This run uses the ASAP7 PDK with modified .lib files. The gates' delay, capacitance and power values were changed, so the results differ from those of the original ASAP7. The other PDK files (.lef, .gds, wire RC) are unchanged.

===== src/rtl/frank_pkg.sv =====
// Shared definitions for the FRANK6000 program sequencer.
//   ADDR_W_DEF      : default program counter / address width
//   STACK_DEPTH_DEF : default return-stack depth (power of two, >= 2)
//   pc_src_e        : selects where the next program counter value comes from
package frank_pkg;

   localparam int unsigned ADDR_W_DEF      = 8;
   localparam int unsigned STACK_DEPTH_DEF = 4;

   typedef enum logic [1:0] {
      PC_INC,
      PC_TARGET,
      PC_POP,
      PC_HOLD
   } pc_src_e;

endpackage


===== src/rtl/return_stack.sv =====
// Hardware return-address LIFO.
//   clk, rst : clock, synchronous active-high reset (clears count only)
//   push     : write data onto the stack (caller guarantees not full)
//   pop      : discard the top entry (caller guarantees not empty)
//   data     : value to push
//   top      : most recently pushed entry (valid when not empty)
//   count    : number of entries held, 0..DEPTH
//   full     : count == DEPTH
//   empty    : count == 0
// push and pop are never asserted together.
module return_stack
   import frank_pkg::*;
#(
   parameter int unsigned W     = ADDR_W_DEF,
   parameter int unsigned DEPTH = STACK_DEPTH_DEF
) (
   input  logic                       clk,
   input  logic                       rst,
   input  logic                       push,
   input  logic                       pop,
   input  logic [W-1:0]               data,
   output logic [W-1:0]               top,
   output logic [$clog2(DEPTH):0]     count,
   output logic                       full,
   output logic                       empty
);

   localparam int unsigned IDX_W = $clog2(DEPTH);
   localparam int unsigned CNT_W = IDX_W + 1;

   logic [W-1:0]     mem [DEPTH];
   logic [IDX_W-1:0] wr_idx;
   logic [IDX_W-1:0] rd_idx;

   // The low bits of count address the next free slot; one below it is the
   // top. When full, the low bits wrap to 0 and rd_idx lands on DEPTH-1.
   assign wr_idx = count[IDX_W-1:0];
   assign rd_idx = wr_idx - 1'b1;

   assign top   = mem[rd_idx];
   assign full  = (count == CNT_W'(DEPTH));
   assign empty = (count == '0);

   always_ff @(posedge clk) begin
      if (rst) begin
         count <= '0;
      end else if (push) begin
         count <= count + 1'b1;
      end else if (pop) begin
         count <= count - 1'b1;
      end
   end

   // Storage needs no reset: entries are only read below count.
   always_ff @(posedge clk) begin
      if (!rst && push) begin
         mem[wr_idx] <= data;
      end
   end

endmodule


===== src/rtl/program_counter.sv =====
// FRANK6000 program counter sequencer.
//   i_clk, i_rst  : clock, synchronous active-high reset
//   i_en          : advance enable; low holds every register
//   i_jump        : condition-qualified jump taken
//   i_call        : call instruction (acts only with i_jump)
//   i_ret         : return instruction (unconditional)
//   i_target      : jump / call destination
//   o_pc          : registered instruction address
//   o_stack_empty : return stack holds no entries
//   o_stack_full  : return stack holds STACK_DEPTH entries
//   o_err         : sticky stack fault (underflow, overflow, call+ret clash)
module program_counter
   import frank_pkg::*;
#(
   parameter int unsigned ADDR_W      = ADDR_W_DEF,
   parameter int unsigned STACK_DEPTH = STACK_DEPTH_DEF
) (
   input  logic              i_clk,
   input  logic              i_rst,
   input  logic              i_en,
   input  logic              i_jump,
   input  logic              i_call,
   input  logic              i_ret,
   input  logic [ADDR_W-1:0] i_target,
   output logic [ADDR_W-1:0] o_pc,
   output logic              o_stack_empty,
   output logic              o_stack_full,
   output logic              o_err
);

   pc_src_e                   src;
   logic                      push;
   logic                      pop;
   logic                      err_set;
   logic [ADDR_W-1:0]         pc_inc;
   logic [ADDR_W-1:0]         stk_top;
   logic [$clog2(STACK_DEPTH):0] stk_count;

   assign pc_inc = o_pc + 1'b1;

   return_stack #(
      .W     (ADDR_W),
      .DEPTH (STACK_DEPTH)
   ) u_stack (
      .clk   (i_clk),
      .rst   (i_rst),
      .push  (push),
      .pop   (pop),
      .data  (pc_inc),
      .top   (stk_top),
      .count (stk_count),
      .full  (o_stack_full),
      .empty (o_stack_empty)
   );

   // Return outranks everything; a call arriving with it is dropped and
   // flagged. push and pop are therefore mutually exclusive by construction.
   always_comb begin
      src     = PC_HOLD;
      push    = 1'b0;
      pop     = 1'b0;
      err_set = 1'b0;
      if (i_en) begin
         if (i_ret) begin
            if (!o_stack_empty) begin
               src = PC_POP;
               pop = 1'b1;
            end else begin
               src     = PC_INC;
               err_set = 1'b1;
            end
            if (i_jump && i_call) begin
               err_set = 1'b1;
            end
         end else if (i_jump) begin
            src = PC_TARGET;
            if (i_call) begin
               if (!o_stack_full) begin
                  push = 1'b1;
               end else begin
                  err_set = 1'b1;
               end
            end
         end else begin
            src = PC_INC;
         end
      end
   end

   always_ff @(posedge i_clk) begin
      if (i_rst) begin
         o_pc  <= '0;
         o_err <= 1'b0;
      end else begin
         o_err <= o_err | err_set;
         case (src)
            PC_INC:    o_pc <= pc_inc;
            PC_TARGET: o_pc <= i_target;
            PC_POP:    o_pc <= stk_top;
            default:   o_pc <= o_pc;
         endcase
      end
   end

endmodule


===== config.mk =====
export PLATFORM = asap7
export DESIGN_NAME = program_counter
export DESIGN_NICKNAME = d
export VERILOG_FILES = /design/src/rtl/frank_pkg.sv /design/src/rtl/return_stack.sv /design/src/rtl/program_counter.sv
export SDC_FILE = /design/constraint.sdc
export NUM_CORES = 1
export LEC_CHECK = 0
export BUFFER_PORTS_ARGS = -buffer_cell BUFx2_ASAP7_75t_R
export CAP_MARGIN = 20
export CORE_ASPECT_RATIO = 1.4
export CORE_MARGIN = 0.5
export CORE_UTILIZATION = 53
export CORNER = TC
export DETAILED_ROUTE_END_ITERATION = 8
export PLACE_DENSITY = 0.88
export SYNTH_ARGS = -nofsm -noshare
export SYNTH_HDL_FRONTEND = slang
export SYNTH_SLANG_ARGS = --single-unit
export TC_NLDM_LIB_FILES = /design/modified/asap7sc7p5t_AO_RVT_TT_nldm_211120.lib /design/modified/asap7sc7p5t_INVBUF_RVT_TT_nldm_220122.lib /design/modified/asap7sc7p5t_OA_RVT_TT_nldm_211120.lib /design/modified/asap7sc7p5t_SIMPLE_RVT_TT_nldm_211120.lib /design/modified/asap7sc7p5t_SEQ_RVT_TT_nldm_220123.lib

===== constraint.sdc =====
# times in ps, capacitances in fF
create_clock -name i_clk -period 210 [get_ports i_clk]
set_clock_uncertainty 5 [all_clocks]
set_input_delay 42 -clock i_clk [delete_from_list [all_inputs] [get_ports i_clk]]
set_output_delay 42 -clock i_clk [all_outputs]
set_load 2 [all_outputs]

===== asap7_excerpts/config.mk =====
# Some lines of asap7/config.mk
# A value set with ?= is a default, which the design's own settings replace.
export DONT_USE_CELLS          = *x1p*_ASAP7* *xp*_ASAP7*
export DONT_USE_CELLS          += SDF* ICG*
export IO_PLACER_H             ?= M4
export IO_PLACER_V             ?= M5
export PLACE_DENSITY ?= 0.60
export MIN_ROUTING_LAYER       ?= M2
export MIN_CLK_ROUTING_LAYER   ?= M4
export MAX_ROUTING_LAYER       ?= M7

===== asap7_excerpts/tech.lef =====
# Some lines of asap7/lef/asap7_tech_1x_201209.lef
LAYER M1
  TYPE ROUTING ;
  DIRECTION VERTICAL ;
  PITCH 0.036 ;
  WIDTH 0.018 ;
END M1
LAYER M2
  TYPE ROUTING ;
  DIRECTION HORIZONTAL ;
  WIDTH 0.018 ;
  PITCH 0.045 0.036 ;
END M2
LAYER M3
  TYPE ROUTING ;
  DIRECTION VERTICAL ;
  PITCH 0.036 ;
  WIDTH 0.018 ;
END M3
LAYER M4
  TYPE ROUTING ;
  DIRECTION HORIZONTAL ;
  PITCH 0.048 ;
  WIDTH 0.024 ;
END M4
LAYER M5
  TYPE ROUTING ;
  DIRECTION VERTICAL ;
  PITCH 0.048 ;
  WIDTH 0.024 ;
END M5
LAYER M6
  TYPE ROUTING ;
  DIRECTION HORIZONTAL ;
  PITCH 0.064 ;
  WIDTH 0.032 ;
END M6
LAYER M7
  TYPE ROUTING ;
  DIRECTION VERTICAL ;
  PITCH 0.064 ;
  WIDTH 0.032 ;
  TYPE ROUTING ;
  DIRECTION VERTICAL ;
END M7
# Some lines of asap7/lef/asap7sc7p5t_28_R_1x_220121a.lef
SITE asap7sc7p5t
  CLASS CORE ;
  SIZE 0.054 BY 0.270 ;
END asap7sc7p5t

===== asap7_excerpts/setRC.tcl =====
# Some lines of asap7/setRC.tcl
# kohm/um and fF/um, for estimates until the routed wires are extracted.
set_layer_rc -layer M2 -resistance 4.62311E-02 -capacitance 1.84542E-01
set_layer_rc -layer M3 -resistance 3.63251E-02 -capacitance 1.53955E-01
set_layer_rc -layer M4 -resistance 2.03083E-02 -capacitance 1.89434E-01
set_layer_rc -layer M5 -resistance 1.93005E-02 -capacitance 1.71593E-01
set_layer_rc -layer M6 -resistance 1.18619E-02 -capacitance 1.76146E-01
set_layer_rc -layer M7 -resistance 1.25311E-02 -capacitance 1.47030E-01
set_wire_rc -signal -resistance 3.23151E-02 -capacitance 1.73323E-01
set_wire_rc -clock -resistance 5.13971E-02 -capacitance 1.44549E-01

===== asap7_excerpts/modified/cells.lib =====
/* modified .lib (not the original values) */
/* Excerpt of the modified library that the flow read. It holds, for a selection of cell families,
   the type with the most total area after synthesis (run 1). It also covers part of the worst setup
   path after synthesis (run 1). Some of that path's arcs have their delay table, with only the
   index points near the path's slews and loads. Of an arc's conditions, only those that set its
   delay on the path are kept. The other tables are samples, cut to their first index points. Units
   and nominal conditions, the same in each file, are given once. Other cells, attributes and tables
   are omitted. */
/* /design/modified/asap7sc7p5t_AO_RVT_TT_nldm_211120.lib (modified) */
library (asap7sc7p5t_AO_RVT_TT_nldm_211120) {
  delay_model : table_lookup;
  capacitive_load_unit (1,ff);
  leakage_power_unit : "1pW";
  time_unit : "1ps";
  voltage_unit : "1V";
  input_threshold_pct_fall : 50;
  input_threshold_pct_rise : 50;
  nom_voltage : 0.7;
  output_threshold_pct_fall : 50;
  output_threshold_pct_rise : 50;
  slew_lower_threshold_pct_fall : 10;
  slew_lower_threshold_pct_rise : 10;
  slew_upper_threshold_pct_fall : 90;
  slew_upper_threshold_pct_rise : 90;
  lu_table_template (delay_template_7x7_x1) {
    variable_1 : input_net_transition;
    variable_2 : total_output_net_capacitance;
  }
  cell (AO21x1_ASAP7_75t_R) {
    area : 0.08748;
    leakage_power () {
      value : 127.4;
    }
    pin (Y) {
      direction : output;
      function : "(A1 * A2) + (B)";
    }
    pin (A1) {
      direction : input;
      capacitance : 0.611627;
    }
    pin (A2) {
      direction : input;
      capacitance : 0.627022;
    }
    pin (B) {
      direction : input;
      capacitance : 0.627811;
    }
  }
  cell (AO221x1_ASAP7_75t_R) {
    area : 0.1458;
    pin (Y) {
      direction : output;
      function : "(A1 * A2) + (B1 * B2) + (C)";
      timing () {
        related_pin : "A1";
        timing_sense : positive_unate;
        timing_type : combinational;
        when : "(A2 * B1 * !B2 * !C)";
        cell_fall (delay_template_7x7_x1) {
          index_1 ("10, 20, 40");
          index_2 ("0.72, 1.44, 2.88");
          values ( \
            "20.105, 22.4975, 26.47", \
            "21.485, 23.8879, 27.8557", \
            "23.9554, 26.3789, 30.3683" \
          );
        }
      }
    }
    pin (A1) {
      direction : input;
      capacitance : 0.519101;
    }
    pin (A2) {
      direction : input;
      capacitance : 0.481367;
    }
    pin (B1) {
      direction : input;
      capacitance : 0.56962;
    }
    pin (B2) {
      direction : input;
      capacitance : 0.533449;
    }
    pin (C) {
      direction : input;
      capacitance : 0.529824;
    }
  }
}
/* /design/modified/asap7sc7p5t_INVBUF_RVT_TT_nldm_220122.lib (modified) */
library (asap7sc7p5t_INVBUF_RVT_TT_nldm_211120) {
  lu_table_template (delay_template_7x7_x1) {
    variable_1 : input_net_transition;
    variable_2 : total_output_net_capacitance;
  }
  cell (BUFx2_ASAP7_75t_R) {
    area : 0.0729;
    leakage_power () {
      value : 141.883;
    }
    pin (Y) {
      direction : output;
      function : "A";
    }
    pin (A) {
      direction : input;
      capacitance : 0.673192;
    }
  }
  cell (BUFx3_ASAP7_75t_R) {
    area : 0.08748;
    pin (Y) {
      direction : output;
      function : "A";
      timing () {
        related_pin : "A";
        timing_sense : positive_unate;
        timing_type : combinational;
        cell_fall (delay_template_7x7_x1) {
          index_1 ("10, 20");
          index_2 ("1.44, 2.88");
          values ( \
            "10.8164, 12.1342", \
            "12.9933, 14.2995" \
          );
        }
      }
    }
    pin (A) {
      direction : input;
      capacitance : 0.793283;
    }
  }
  cell (INVx1_ASAP7_75t_R) {
    area : 0.04374;
    leakage_power () {
      value : 74.6918;
    }
    pin (Y) {
      direction : output;
      function : "!A";
      timing () {
        related_pin : "A";
        timing_sense : negative_unate;
        timing_type : combinational;
        cell_rise (delay_template_7x7_x1) {
          index_1 ("5, 10");
          index_2 ("0.72, 1.44, 2.88");
          values ( \
            "3.59172, 5.11745, 8.09926", \
            "4.52367, 6.04027, 9.00271" \
          );
        }
      }
    }
    pin (A) {
      direction : input;
      capacitance : 0.52074;
    }
  }
}
/* /design/modified/asap7sc7p5t_OA_RVT_TT_nldm_211120.lib (modified) */
library (asap7sc7p5t_OA_RVT_TT_nldm_211120) {
  lu_table_template (delay_template_7x7_x1) {
    variable_1 : input_net_transition;
    variable_2 : total_output_net_capacitance;
  }
  power_lut_template (power_template_7x7_x1) {
    variable_1 : input_transition_time;
    variable_2 : total_output_net_capacitance;
  }
  cell (OA211x2_ASAP7_75t_R) {
    area : 0.11664;
    pin (Y) {
      direction : output;
      function : "(A1 * B * C) + (A2 * B * C)";
      timing () {
        related_pin : "C";
        timing_sense : positive_unate;
        timing_type : combinational;
        when : "(A1 * A2 * B)";
        cell_fall (delay_template_7x7_x1) {
          index_1 ("5, 10");
          index_2 ("1.44, 2.88, 5.76");
          values ( \
            "35.5256, 39.4183, 45.6151", \
            "37.102, 41.0173, 47.1998" \
          );
        }
      }
    }
    pin (A1) {
      direction : input;
      capacitance : 0.42464;
    }
    pin (A2) {
      direction : input;
      capacitance : 0.44971;
    }
    pin (B) {
      direction : input;
      capacitance : 0.342616;
    }
    pin (C) {
      direction : input;
      capacitance : 0.351875;
    }
  }
  cell (OA21x2_ASAP7_75t_R) {
    area : 0.10206;
    leakage_power () {
      value : 167.153;
    }
    pin (Y) {
      direction : output;
      function : "(A1 * B) + (A2 * B)";
      internal_power () {
        related_pin : "B";
        when : "(!A1 * A2)";
        rise_power (power_template_7x7_x1) {
          index_1 ("5, 10, 20");
          index_2 ("1.44, 2.88");
          values ( \
            "0.228271, 0.239302", \
            "0.223404, 0.234103", \
            "0.217905, 0.222857" \
          );
        }
      }
    }
    pin (A1) {
      direction : input;
      capacitance : 0.482575;
    }
    pin (A2) {
      direction : input;
      capacitance : 0.508855;
    }
    pin (B) {
      direction : input;
      capacitance : 0.498209;
    }
  }
}
/* /design/modified/asap7sc7p5t_SIMPLE_RVT_TT_nldm_211120.lib (modified) */
library (asap7sc7p5t_SIMPLE_RVT_TT_nldm_211120) {
  lu_table_template (delay_template_7x7_x1) {
    variable_1 : input_net_transition;
    variable_2 : total_output_net_capacitance;
  }
  power_lut_template (power_template_7x7_x1) {
    variable_1 : input_transition_time;
    variable_2 : total_output_net_capacitance;
  }
  cell (AND2x2_ASAP7_75t_R) {
    area : 0.08748;
    leakage_power () {
      value : 215.692;
    }
    pin (Y) {
      direction : output;
      function : "(A * B)";
      timing () {
        related_pin : "A";
        timing_sense : positive_unate;
        timing_type : combinational;
        cell_rise (delay_template_7x7_x1) {
          index_1 ("5, 10");
          index_2 ("1.44, 2.88");
          values ( \
            "11.9692, 14.1763", \
            "12.7153, 14.9157" \
          );
        }
      }
    }
    pin (A) {
      direction : input;
      capacitance : 0.401161;
    }
    pin (B) {
      direction : input;
      capacitance : 0.436847;
    }
  }
  cell (NAND2x1_ASAP7_75t_R) {
    area : 0.08748;
    leakage_power () {
      value : 164.224;
    }
    pin (Y) {
      direction : output;
      function : "(!A) + (!B)";
      timing () {
        related_pin : "A";
        timing_sense : negative_unate;
        timing_type : combinational;
        cell_rise (delay_template_7x7_x1) {
          index_1 ("5, 10");
          index_2 ("0.72, 1.44");
          values ( \
            "5.91495, 7.60454", \
            "6.89272, 8.63778" \
          );
        }
      }
      internal_power () {
        related_pin : "B";
        rise_power (power_template_7x7_x1) {
          index_1 ("5, 10, 20");
          index_2 ("0.72, 1.44, 2.88");
          values ( \
            "0.267575, 0.278219, 0.28684", \
            "0.257048, 0.265388, 0.275034", \
            "0.246635, 0.25298, 0.262592" \
          );
        }
      }
    }
    pin (A) {
      direction : input;
      capacitance : 0.910968;
    }
    pin (B) {
      direction : input;
      capacitance : 0.911105;
    }
  }
  cell (NOR2x2_ASAP7_75t_R) {
    area : 0.1458;
    leakage_power () {
      value : 200.234;
    }
    pin (Y) {
      direction : output;
      function : "(!A * !B)";
      timing () {
        related_pin : "A";
        timing_sense : negative_unate;
        timing_type : combinational;
        cell_rise (delay_template_7x7_x1) {
          index_1 ("5, 10");
          index_2 ("1.44, 2.88, 5.76");
          values ( \
            "8.48226, 11.0838, 16.2022", \
            "9.83871, 12.4571, 17.601" \
          );
        }
      }
    }
    pin (A) {
      direction : input;
      capacitance : 1.91148;
    }
    pin (B) {
      direction : input;
      capacitance : 2.03032;
    }
  }
  cell (OR2x2_ASAP7_75t_R) {
    area : 0.08748;
    leakage_power () {
      value : 144.179;
    }
    pin (Y) {
      direction : output;
      function : "(A) + (B)";
    }
    pin (A) {
      direction : input;
      capacitance : 0.57259;
    }
    pin (B) {
      direction : input;
      capacitance : 0.588463;
    }
  }
  cell (OR3x1_ASAP7_75t_R) {
    area : 0.08748;
    pin (Y) {
      direction : output;
      function : "(A) + (B) + (C)";
      timing () {
        related_pin : "C";
        timing_sense : positive_unate;
        timing_type : combinational;
        cell_fall (delay_template_7x7_x1) {
          index_1 ("10, 20, 40");
          index_2 ("1.44, 2.88");
          values ( \
            "30.3838, 35.9175", \
            "32.3215, 37.8323", \
            "35.7842, 41.3331" \
          );
        }
      }
    }
    pin (A) {
      direction : input;
      capacitance : 0.668405;
    }
    pin (B) {
      direction : input;
      capacitance : 0.62496;
    }
    pin (C) {
      direction : input;
      capacitance : 0.625283;
    }
  }
  cell (XNOR2x1_ASAP7_75t_R) {
    area : 0.17496;
    pin (Y) {
      direction : output;
      function : "(A * B) + (!A * !B)";
      timing () {
        related_pin : "B";
        timing_sense : positive_unate;
        timing_type : combinational;
        when : "A";
        cell_fall (delay_template_7x7_x1) {
          index_1 ("10, 20, 40");
          index_2 ("1.44, 2.88");
          values ( \
            "13.174, 15.8939", \
            "15.3236, 18.0361", \
            "18.8887, 21.657" \
          );
        }
      }
    }
    pin (A) {
      direction : input;
      capacitance : 1.33721;
    }
    pin (B) {
      direction : input;
      capacitance : 1.33439;
    }
  }
  cell (XNOR2x2_ASAP7_75t_R) {
    area : 0.16038;
    leakage_power () {
      value : 421.036;
    }
    pin (Y) {
      direction : output;
      function : "(A * B) + (!A * !B)";
    }
    pin (A) {
      direction : input;
      capacitance : 0.855936;
    }
    pin (B) {
      direction : input;
      capacitance : 0.827506;
    }
  }
}
/* /design/modified/asap7sc7p5t_SEQ_RVT_TT_nldm_220123.lib (modified) */
library (asap7sc7p5t_SEQ_RVT_TT_nldm_220123) {
  lu_table_template (delay_template_7x7) {
    variable_1 : input_net_transition;
    variable_2 : total_output_net_capacitance;
  }
  power_lut_template (passive_power_template_7x1) {
    variable_1 : input_transition_time;
  }
  cell (DFFHQNx1_ASAP7_75t_R) {
    area : 0.2916;
    leakage_power () {
      value : 188.384;
    }
    pin (QN) {
      direction : output;
      function : "IQN";
      timing () {
        related_pin : "CLK";
        timing_sense : non_unate;
        timing_type : rising_edge;
        cell_fall (delay_template_7x7) {
          index_1 ("5, 10");
          index_2 ("2.88, 5.76, 11.52");
          values ( \
            "47.1559, 57.097, 73.6022", \
            "48.5465, 58.4878, 74.989" \
          );
        }
      }
    }
    pin (CLK) {
      direction : input;
      capacitance : 0.460494;
      internal_power () {
        when : "(!D * !QN)";
        fall_power (passive_power_template_7x1) {
          index_1 ("5, 10, 20");
          values ( \
            "0.757465, 0.752935, 0.745148" \
          );
        }
      }
    }
    pin (D) {
      direction : input;
      capacitance : 0.542057;
    }
    ff (IQN,IQNN) {
      clocked_on : "CLK";
      next_state : "!D";
    }
  }
}

The following results are with the modified .lib, not the original.
* Word-level counts from Yosys, hierarchy flattened
Memories as Yosys holds them, arrays and structs flattened.
Cells that the tools add are included.
** Storage, ports and cells
- Register bits after elaboration :: 12
- Bits of input ports :: 14
- Output and inout port bits :: 11
- Memories :: 1
- Logic and storage cells :: 43
- Bits in writable memories :: 32
** Memories
- u_stack.mem :: depth 4, width 8, read ports 1, clocked after memory_dff 0, wr ports 1, line return_stack.sv:31 : logic [W-1:0] mem [DEPTH];
** Cells by class
- Eq/ne operators :: 3
- Bitwise operators :: 1
- $add $sub $neg :: 4
- Reduce and logical (&&, ||, !) cells :: 7
- Muxes and demuxes :: 24
** Operators with widths (number)
- $pmux W8 S3 :: 1
- $mux W1 :: 18
- $add A8 B1 Y8 const B :: 1
- $mux W2 :: 3
- $mux W3 :: 2
- $add A3 B1 Y3 const B :: 1
- $eq A3 B3 Y1 const B :: 1
- $logic_not A3 Y1 :: 1
- $reduce_bool A3 Y1 :: 1
- $sub A3 B1 Y3 const B :: 1
- $eq A2 B1 Y1 const B :: 1
- $eq A2 B2 Y1 const B :: 1
- $logic_and A1 B1 Y1 :: 2
- $logic_not A2 Y1 :: 1
- $reduce_bool A2 Y1 :: 1
- $sub A2 B1 Y2 const B :: 1
- $logic_not A1 Y1 :: 1
- $or A1 B1 Y1 :: 1

* Longest topological paths before layout
Gate-level depths: netlist (run 1).
- Word-level depth :: 9
- Depth in mapped cells :: 8
- Mapped depth without buffers :: 5

* Hierarchy
A second synthesis (run 1) with hierarchy kept.
** Second synthesis, totals
- Cell total of the unflattened synthesis :: 272
- Area total of the unflattened synthesis :: 35.152 um^2
** Modules (own cells, without submodules)
- return_stack :: area an instance 24.524 um^2, seq. area each 10.206 um^2, instances 1, cells each 187
- program_counter :: area an instance 10.629 um^2, seq. area each 2.624 um^2, instances 1, cells each 85

* Worst setup path after synthesis (run 1)
No wires, ideal clock.
- Path kind :: register -> register
- Start :: register o_pc[1]
- End :: register o_pc[7]
- Setup time :: 3.5 ps
- Cell stages (with the launch flop) :: 7
- Period minus slack after synthesis :: 224.2 ps
- Buffers on the path :: 1
- Path slack :: -14.2 ps
- Data arrival time :: 215.7 ps
- Required time :: 201.5 ps
- Cells stage by stage :: DFFHQNx1 OR5x1 OR3x1 XNOR2x1 AO221x1 OA211x2 BUFx3
** Between the ends
- Cells in the longest elaborated chain, start to end :: 2
** RTL lines
- from (decl) :: line program_counter.sv:25 : output logic [ADDR_W-1:0] o_pc,
- from (signal assigned) :: line program_counter.sv:97 : PC_INC: o_pc <= pc_inc;
- from (signal assigned) :: line program_counter.sv:98 : PC_TARGET: o_pc <= i_target;
- from (signal assigned) :: line program_counter.sv:99 : PC_POP: o_pc <= stk_top;
- $add A8 B1 Y8 :: line program_counter.sv:39 : assign pc_inc = o_pc + 1'b1;
- $pmux W8 S3 :: line program_counter.sv:96 : case (src)
Every way passes these cells.
A chain may end at the register's enable or synchronous reset.

* Final worst setup path (run 1)
- Start :: register u_stack.count[1]
- End :: register o_pc[5]
** Between the ends
- Cells in the longest elaborated chain, start to end :: 6
- Elaborated cells between the ends (all ways) :: 11
- Classes of those cells :: 1 x add/sub; 2 x eq/ne; 4 x mux; 3 x reduce/logical; 1 x memory
** RTL lines
- from (decl) :: line return_stack.sv:23 : output logic [$clog2(DEPTH):0] count,
- from (signal assigned) :: line return_stack.sv:48 : count <= count + 1'b1;
- from (signal assigned) :: line return_stack.sv:50 : count <= count - 1'b1;
- $logic_not A3 Y1 :: line return_stack.sv:42 : assign empty = (count == '0);
- $mux W2 :: line program_counter.sv:65 : if (!o_stack_empty) begin
- $mux W2 :: line program_counter.sv:64 : if (i_ret) begin
- $mux W2 :: line program_counter.sv:63 : if (i_en) begin
- $eq A2 B2 Y1, or another cell as far along :: line program_counter.sv:96
- $pmux W8 S3 / $reduce_bool A3 Y1 (equally long branches)
Several ways; a longest one is shown, not always the timed one.

* Cells and area after synthesis (run 1), for the excerpt's cell types
** Instances and area
- DFFHQNx1 :: number 44, area 12.830 um^2
- NAND2x1 :: number 38, area 3.324 um^2
- OA21x2 :: number 31, area 3.164 um^2
- AO21x1 :: number 25, area 2.187 um^2
- OA211x2 :: number 18, area 2.100 um^2
- BUFx2 :: number 20, area 1.458 um^2
- INVx1 :: number 26, area 1.137 um^2
- AO221x1 :: number 6, area 0.875 um^2
- XNOR2x2 :: number 5, area 0.802 um^2
- AND2x2 :: number 9, area 0.787 um^2
- OR2x2 :: number 9, area 0.787 um^2
- OR3x1 :: number 9, area 0.787 um^2
- BUFx3 :: number 3, area 0.262 um^2
- XNOR2x1 :: number 1, area 0.175 um^2
- NOR2x2 :: number 1, area 0.146 um^2
- other types (10) :: number 28, area 3.091 um^2
- all cells :: number 273, area 33.913 um^2

* Worst setup path after synthesis (run 1), arc by arc
No wires, ideal clock.
** Start of the path
- Path kind :: register -> register
- Clock arrival at the launching flip-flop :: 0.0 ps
** Arcs
- DFFHQNx1 :: pins CLK to QN, transitions rise to fall, input slew 0.0 ps, load 3.98 fF, arc delay 49.6 ps
- OR5x1 :: pins B to Y, transitions fall to fall, input slew 33.5 ps, load 2.19 fF, arc delay 50.9 ps
- OR3x1 :: pins C to Y, transitions fall to fall, input slew 25.0 ps, load 1.77 fF, arc delay 34.5 ps
- XNOR2x1 :: pins B to Y, transitions fall to fall, input slew 17.8 ps, load 2.41 fF, arc delay 16.7 ps
- AO221x1 :: pins A1 to Y, transitions fall to fall, input slew 13.3 ps, load 0.34 fF, arc delay 19.3 ps
- OA211x2 :: pins C to Y, transitions fall to fall, input slew 6.5 ps, load 0.79 fF, arc delay 34.2 ps
- BUFx3 :: pins A to Y, transitions fall to fall, input slew 12.8 ps, load 0.54 fF, arc delay 10.6 ps
** End of the path
- Data arrival time :: 215.7 ps
- Required time :: 201.5 ps
- Path slack :: -14.3 ps

The following results are with the modified .lib, not the original.
==> results of run 1 <==
==> routing by layer <==
metal	GRT usage, %	wire (um)	share of wire [%]
M5	2.937	17	2.9
M7	0	0	0
M4	1.420	42	7.1
M3	20.83	315	53
M2	20.93	215	37
M6	0	0	0
==> cells in the final DEF, fill, tap and decap left out, types with 4 or more instances in the layout <==
| cell | count |
|---|---|
| AND2x2 | 9 |
| AND3x1 | 5 |
| AO21x1 | 25 |
| AO221x1 | 6 |
| BUFx2 | 29 |
| BUFx3 | 18 |
| BUFx6f | 4 |
| DFFHQNx1 | 44 |
| INVx1 | 27 |
| NAND2x1 | 38 |
| OA211x2 | 18 |
| OA21x2 | 31 |
| OAI21x1 | 11 |
| OR2x2 | 9 |
| OR3x1 | 9 |
| XNOR2x2 | 5 |
==> sequential cells by signal (all words and copies together), names as in the netlist <==
name,count
o_err,1
u_stack.count,3
o_pc,8
u_stack.mem,32
==> what timing repair did <==
item / CTS / global route
hold buffers: 0 / 0
setup buffers: 0 / 0
gates resized for setup: 0 / 0
setup endpoints to repair: 0 / 1
==> stage by stage <==
step	TNS [ps]	hold slack, ps	std cells	util (%)	setup WS (ps)
CTS	0	16.25	371	62.64	3.613
finish	0	17.38	371	62.64	6.330
global route	-0.3129	17.15	371	62.64	-0.3129
global placement	0	39.05	363	61.72	6.840
detailed placement	0	39.22	363	61.72	5.714
floorplan	-20.97	31.92	273	-	-11.08
==> where the power goes <==
group          leakage, nW  internal [W]  switching [W]  total (W)
Clock                0.653     0.0000408      0.0000805   0.000121
Combinational         31.4      0.000112      0.0000605   0.000172
Sequential            7.97      0.000385      0.0000185   0.000404
==> worst max-delay path, cell delays in order (launching register included) <==
cell	delay [ps]
DFFHQNx1	47
BUFx6f	15
BUFx3	21
NAND2x1	6
OA211x2	33
AO21x1	15
AO221x1	18
OA211x2	34
==> cells in the mapped netlist <==
| cell type | n | share of area [%] |
|---|---|---|
| BUFx2 | 20 | 4.3 |
| AND5x1 | 1 | 0.34 |
| OR2x2 | 9 | 2.3 |
| BUFx3 | 3 | 0.77 |
| OA211x2 | 18 | 6.2 |
| OR5x1 | 2 | 0.69 |
| AOI21x1 | 1 | 0.34 |
| INVx1 | 26 | 3.4 |
| AND4x1 | 3 | 0.90 |
| NOR2x2 | 1 | 0.43 |
| XOR2x2 | 1 | 0.47 |
| DFFHQNx1 | 44 | 38 |
| XNOR2x2 | 5 | 2.4 |
| NOR2x1 | 1 | 0.26 |
| BUFx6f | 1 | 0.43 |
| OAI21x1 | 11 | 3.8 |
| OR3x1 | 9 | 2.3 |
| AO21x1 | 25 | 6.4 |
| OR4x1 | 2 | 0.60 |
| XNOR2x1 | 1 | 0.52 |
| NAND2x1 | 38 | 9.8 |
| AO221x1 | 6 | 2.6 |
| AND3x1 | 5 | 1.3 |
| OA21x2 | 31 | 9.3 |
| AND2x2 | 9 | 2.3 |
==> layout make-up <==
| type | instances | area share [%] |
|---|---|---|
| Multi-Input combinational cell | 179 | 46.95 |
| Timing Repair Buffer | 46 | 10.15 |
| Sequential cell | 44 | 33.32 |
| Clock buffer | 5 | 0.9466 |
| Tap cell | 68 | 5.150 |
| Inverter | 26 | 2.953 |
| Clock inverter | 3 | 0.5301 |
==> logic make-up (layout without fill, tap and decap cells) <==
group           after synthesis  after routing  share of synthesized area, %
simple gates                 80             80                         21.28
flops                        44             44                         37.83
compound gates               92             92                         28.68
buf+inv                      50             80                         8.856
xor+xnor                      7              7                         3.353
==> worst max path at each step <==
stage                                 endpoint  slack (ps)  cells after the start
after floorplan           o_pc[7]$_SDFFE_PP0P_         -11                      6
after global placement    o_pc[6]$_SDFFE_PP0P_           7                      5
after detailed placement  o_pc[6]$_SDFFE_PP0P_           6                      5
after CTS                 o_pc[6]$_SDFFE_PP0P_           4                      5
after global routing      o_pc[6]$_SDFFE_PP0P_        -0.3                      5
final                     o_pc[5]$_SDFFE_PP0P_           6                      7
==> results.cfg, run 1 <==
[timing]
rsz0062_at_grt = true
fin_crit_ps = 203.7
finalHoldViolCount = 0
slew_violations = 0
setup_viol = 0
tightest_slew_ps = 74.38
slew_headroom_pct = 76.76
max_freq_mhz = 4910
finalCritPeriodShare_pct = 96.99

[synth]
synthesis.nets = 287
syn_inst = 273
avgSynthCellArea_um2 = 0.1242
synth_cell_types = 25
synth_area_um2 = 33.91
synth-seq-cells = 44
synth.yosys.seq_area_share_pct = 37.83
yosys_warnings = 1

[run]
maxCapViolCount = 0

[finish]
drive_gt1_share_pct = 41.91
antenna_cells = 0
register_area_um2 = 12.83
nets = 316
synthToLayoutAreaGrowth_pct = 13.54
nFillCells = 311
multi_input_area_um2 = 18.08
stdcell_area_um2 = 38.51

[floorplanning]
rows = 34
core_um2 = 61.47
io_pins = 25
dieArea_um2 = 81.20
die_h_um = 10.46
initial_utilization_pct = 55.17
fp.dieW_um = 7.760

[cts]
cts_num_sinks = 44
cts_buffers = 5
cts_root_buffer = BUFx2
clock_latency_ps = 34
h-tree-depth = 2
cts_tree = done
cts_buffer_depth = 2
path_clk_slew_ps = 22

[setup_path]
reg2reg_depth = 7
cp_max_fo = 19
crit_path_end_kind = flop
r2r_setup_slack_ps = 6
critPathArrivalTime_ps = 228
critPathKind = flop to flop
critPathLaunchType = flop
r2r_end = o_pc[5]$_SDFFE_PP0P_
startpoint = u_stack.count[1]$_SDFFE_PP0P_
r2r-start = u_stack.count[1]$_SDFFE_PP0P_
required_ps = 234

[placement]
io_buffers = 24
place.detailed.hpwl_um = 455.7
gp_congestion = 0.5620
placed_cell_area_um2 = 37.94

[routing]
drt_first_iter_violations = 67
firstDrtPassIters = 4
vias_per_cell = 6.571
routedWlPerCell_um = 1.588
via_count = 2438
drtAntennaViolNets = 0
wirelength_um = 589
drc_errors = 0

[global_routing]
grt_pass1_wl_um = 1010
first_global_vias = 2359
grt_overflow = 0
grt_util_all_layers_pct = 9.561
grt_max_degree = 20

[worst_hold_path]
min-delay-start = i_rst
hold_path_depth = 3
worstHoldEndpoint = o_err$_SDFF_PP0_
hold_class = primary input to flop

[power]
irDropWorstVdd_mv = 4.478
power_density_mw_per_mm2 = 18100
p_total_w = 0.0006971
power.leakage_nw = 40.06

[run_status]
status = finished, final reports clean
(Power assumes the default switching activity.)
==> run 2, diff against run 1 <==
Settings changed: CORE_UTILIZATION 53 to 50, PLACE_DENSITY 0.88 to 0.85.
The following results are with the modified .lib, not the original.
==> run 2 against run 1 <==
Non-clock buffer count is 1 higher. Sequential share of layout area hardly changed. Die area is 5.3% higher. Flip-flop and latch count stayed put. First-iteration DRC count is 3.0% lower. Final area hardly changed.
==> results.cfg, run 2 (synthesis gave the netlist of run 1 again) <==
[run_status]
status = finished, final reports clean

[finish]
layout_commonest_cell = DFFHQNx1
regMostFlops = u_stack.mem
synthToLayoutAreaGrowth_pct = 13.63
antenna_cells = 0
drive_gt1_share_pct = 42.05
layout_common_cells = 44 x DFFHQNx1, 38 x NAND2x1, 31 x OA21x2
reg_top3 = u_stack.mem (32), o_pc (8), u_stack.count (3)
nets = 317
fin_cells = 372
largest_reg_flops = 32

[global_routing]
grt_pass1_wl_um = 979
grt_max_degree = 21
grt_overflow = 0
first_global_vias = 2288
grt_util_all_layers_pct = 9.199

[floorplanning]
io_pins = 25
fp.dieW_um = 7.960
initial_utilization_pct = 51.92
dieArea_um2 = 85.52
die_h_um = 10.74
rows = 35
core_um2 = 65.32

[setup_path]
critPathArrivalTime_ps = 230
required_ps = 234
crit_path_end_kind = flop
cp_max_fo = 2
critPathKind = flop to flop
critPathLaunchType = flop

[power]
power.leakage_nw = 40.14
pwr-share-seq_pct = 58.7
switching_share_pct = 22.35
p_total_w = 0.0006893
clock_power_share_pct = 16.3
comb_power_share_pct = 25.0
irDropWorstVdd_mv = 4.315
switching_power_w = 0.0001541
internal_power_w = 0.0005352
power_density_mw_per_mm2 = 17890

[routing]
drt_first_iter_violations = 65
drtAntennaViolNets = 0
vias_per_cell = 6.624
via_count = 2464
wirelength_um = 583
routedWlPerCell_um = 1.567
firstDrtPassIters = 4
drc_errors = 0

[timing]
fin_crit_ps = 206.9
slew_headroom_pct = 76.81
finalHoldViolCount = 0
setup_viol = 0
tightest_slew_ps = 74.22
rsz0062_at_grt = true
max_freq_mhz = 4834
slew_violations = 0
finalSetupTns_ps = 0
finalCritPeriodShare_pct = 98.51

[cts]
clock_latency_ps = 32
cts_tree = done
cts_root_buffer = BUFx2
path_clk_slew_ps = 20
cts_post_setup_buffers_inserted = 0
cts_num_sinks = 44
ctsResizeCount = 0
cts_buffers = 5
h-tree-depth = 2
cts_buffer_depth = 2

[placement]
io_buffers = 24
place.detailed.hpwl_um = 452.4
gp_congestion = 0.5514
dp.cells = 366

[worst_hold_path]
hold_class = primary input to flop

[run]
maxCapViolCount = 0
## run 2: cell count changes in the layout (fill, tap and decap cells not counted)
cell,before,now
INVx5,1,0
BUFx3,18,19
INVx4,0,1
INVx1,27,26
INVx2,1,0
## run 2: timing repair
action                                  in CTS  in global routing
endpoints found under the setup margin       0                  2
endpoints found under the hold margin        0                  0
hold buffers                                 0                  0
## run 2: power groups by stage
stage                     Clock [W]  Sequential [W]  Combinational (W)
after detailed placement          0        0.000418           0.000171
after floorplan                   0        0.000417           0.000145
after global placement            0        0.000417           0.000170
after global routing       0.000121        0.000406           0.000179
after CTS                  0.000113        0.000405           0.000172
final                      0.000112        0.000405           0.000172
## run 2: area by class of cell
| class | instances | area [um2] |
|---|---|---|
| clock buffer | 5 | 0.3645 |
| clock inverter | 1 | 0.08748 |
| fill | 346 | 26.78 |
| inverter | 26 | 1.137 |
| multi-input combinational | 179 | 18.08 |
| sequential | 44 | 12.83 |
| tap | 70 | 2.041 |
| timing repair buffer | 47 | 3.995 |
## run 2: layer usage
layer	routed length [um]	global-route usage, %	share of wire [%]	vias up
M7	0	0	0	-
M6	0	0	0	0
M5	22	3.166	3.8	0
M4	45	1.796	7.7	33
M3	307	20.53	53	140
M2	208	18.77	36	1312
M1	-	-	-	979
## run 2: worst max-delay path, stage by stage, from the launching register on
cell and delay [ps]:
DFFHQNx1 46, OR5x1 51, OR3x1 34, XNOR2x1 15, AO221x1 19, OA211x2 32
## run 2: final timing paths
path	start	end	slack [ps]	cells after the start
hold reg to reg	u_stack.mem[2][2]$_DFFE_PP_	u_stack.mem[2][2]$_DFFE_PP_	39	2
setup reg to reg	o_pc[4]$_SDFFE_PP0P_	o_pc[7]$_SDFFE_PP0P_	3	5
hold / removal	i_rst	o_err$_SDFF_PP0_	18	3
setup / recovery	o_pc[4]$_SDFFE_PP0P_	o_pc[7]$_SDFFE_PP0P_	3	5
## run 2: per-stage QoR
step | hold WS (ps) | utilization (%) | cell area, um2 | worst slack (ps)
6_report | 18.39 | 59.00 | 38.53 | 3.133
5_1_grt | 16.57 | 59.00 | 38.53 | -1.740
3_3_place_gp | 39.03 | 58.30 | 38.08 | 6.776
2_1_floorplan | 31.92 | - | 33.93 | -11.08
4_1_cts | 17.34 | 59.00 | 38.53 | 1.604
3_5_place_dp | 39.04 | 58.30 | 38.08 | 4.075
==> run 3, diff against run 2 <==
Settings changed: MAX_ROUTING_LAYER set to M5, SETUP_SLACK_MARGIN set to 20.0.
The following results are with the modified .lib, not the original.
==> run 3 against run 2 <==
Setup slack better by 2.4 ps. Final cell count up 5.9%. Sequential share of layout area down 2.1 points. Clock power up 16%. Via count up 3.3%. Critical endpoint is now o_pc[6]$_SDFFE_PP0P_.
==> results.cfg, run 3 (synthesis gave the netlist of run 1 again) <==
[setup_path]
crit_path_end_kind = flop
critPathKind = flop to flop
critPathLaunchType = flop
reg2reg_depth = 5
critPathArrivalTime_ps = 232
cp_max_fo = 5
required_ps = 238

[timing]
finalCritPeriodShare_pct = 97.36
max_freq_mhz = 4891
whs_ps = 8.834
setup_viol = 0
tightest_slew_ps = 75.89
slew_violations = 0
rsz0062_at_grt = true
slew_headroom_pct = 76.28
fin_crit_ps = 204.5
finalSetupTns_ps = 0
finalHoldViolCount = 0

[routing]
routed-wl-m3_um = 359
wl_m2_um = 228
vias_per_cell = 6.459
drt_first_iter_violations = 60
firstDrtPassIters = 4
wirelength_um = 660
drtAntennaViolNets = 0
routedWlPerCell_um = 1.675
drc_errors = 0
via_count = 2545
wl_m4_um = 53

[placement]
io_buffers = 24
place.detailed.hpwl_um = 438.2
gp_congestion = 0.6478
dp.cells = 363
placed_cell_area_um2 = 37.79

[finish]
synthToLayoutAreaGrowth_pct = 21.15
regMostFlops = u_stack.mem
layout_commonest_cell = DFFHQNx1
nets = 337
multi_input_area_um2 = 18.24
register_area_um2 = 12.83
antenna_cells = 0
drive_gt1_share_pct = 47.53
nFillCells = 303
reg_top3 = u_stack.mem (32), o_pc (8), u_stack.count (3)
stdcell_area_um2 = 41.09
fin_cells = 394
layout_common_cells = 44 x DFFHQNx1, 37 x NAND2x1, 33 x BUFx3
largest_reg_flops = 32

[worst_hold_path]
hold_class = primary input to flop
hold_path_depth = 2

[floorplanning]
dieArea_um2 = 85.52
die_h_um = 10.74
rows = 35
core_um2 = 65.32
io_pins = 25
initial_utilization_pct = 51.92
fp.dieW_um = 7.960

[global_routing]
grt_overflow = 0
first_global_vias = 2413
grt_max_degree = 17
grt_pass1_wl_um = 1069
grt_util_all_layers_pct = 13.11

[cts]
cts_buffers = 5
cts_num_sinks = 44
cts_buffer_depth = 2
path_clk_slew_ps = 26
h-tree-depth = 2
clock_latency_ps = 33
cts_root_buffer = BUFx2
cts_tree = done

[power]
p_total_w = 0.0007245
irDropWorstVdd_mv = 4.533
power.leakage_nw = 46.63
power_density_mw_per_mm2 = 17630

[run]
maxCapViolCount = 0

[run_status]
status = finished, final reports clean
==> run 3: where the power goes <==
| group | internal [W] | switching (W) | total, W |
|---|---|---|---|
| clock | 0.0000435 | 0.0000867 | 0.000130 |
| combinational | 0.000126 | 0.0000649 | 0.000191 |
| sequential | 0.000385 | 0.0000184 | 0.000403 |
| total | 0.000554 | 0.000170 | 0.000724 |
==> run 3: layer usage <==
metal	vias to the layer above	global-route usage, %	part of all wire (%)
M7	-	-	0
M3	139	22.07	54
M4	25	1.847	8.0
M6	0	-	0
M1	1021	-	-
M5	0	3.218	2.9
M2	1360	21.40	35
==> run 3: repair_timing <==
| action | 4_1_cts | 5_1_grt |
|---|---|---|
| resized for setup | 11 | 8 |
| hold buffers | 0 | 0 |
| gates cloned | 4 | 1 |
| pin swaps | 6 | 11 |
| setup endpoints to repair | 9 | 17 |
| setup buffers | 13 | 5 |
==> run 3: final timing paths <==
| check | from | to | slack, ps |
|---|---|---|---|
| min reg2reg | u_stack.mem[2][2]$_DFFE_PP_ | u_stack.mem[2][2]$_DFFE_PP_ | 39 |
| max reg2reg | o_pc[3]$_SDFFE_PP0P_ | o_pc[6]$_SDFFE_PP0P_ | 6 |
| max | o_pc[3]$_SDFFE_PP0P_ | o_pc[6]$_SDFFE_PP0P_ | 6 |
| min | i_rst | o_err$_SDFF_PP0_ | 9 |
==> run 3: cell type report <==
type                            count  area share (%)
Sequential cell                    44           31.23
Tap cell                           70           4.968
Clock buffer                        5          0.8872
Clock inverter                      3          0.6388
Inverter                           26           2.945
Timing Repair Buffer               67           14.94
Multi-Input combinational cell    179           44.39
==> run 3: critical path: stages, from the launching register on <==
cell	delay, ps
DFFHQNx1	46
OR5x1	50
OR3x1	33
AND2x2	17
AO221x1	19
OA211x2	32
==> run 3: through the flow <==
step / setup slack, ps / util (%)
6_report: 5.534 / 62.90
4_1_cts: 5.970 / 61.74
3_3_place_gp: 6.625 / 57.86
3_5_place_dp: 5.328 / 57.86
5_1_grt: 2.474 / 62.90
2_1_floorplan: -11.08 / -
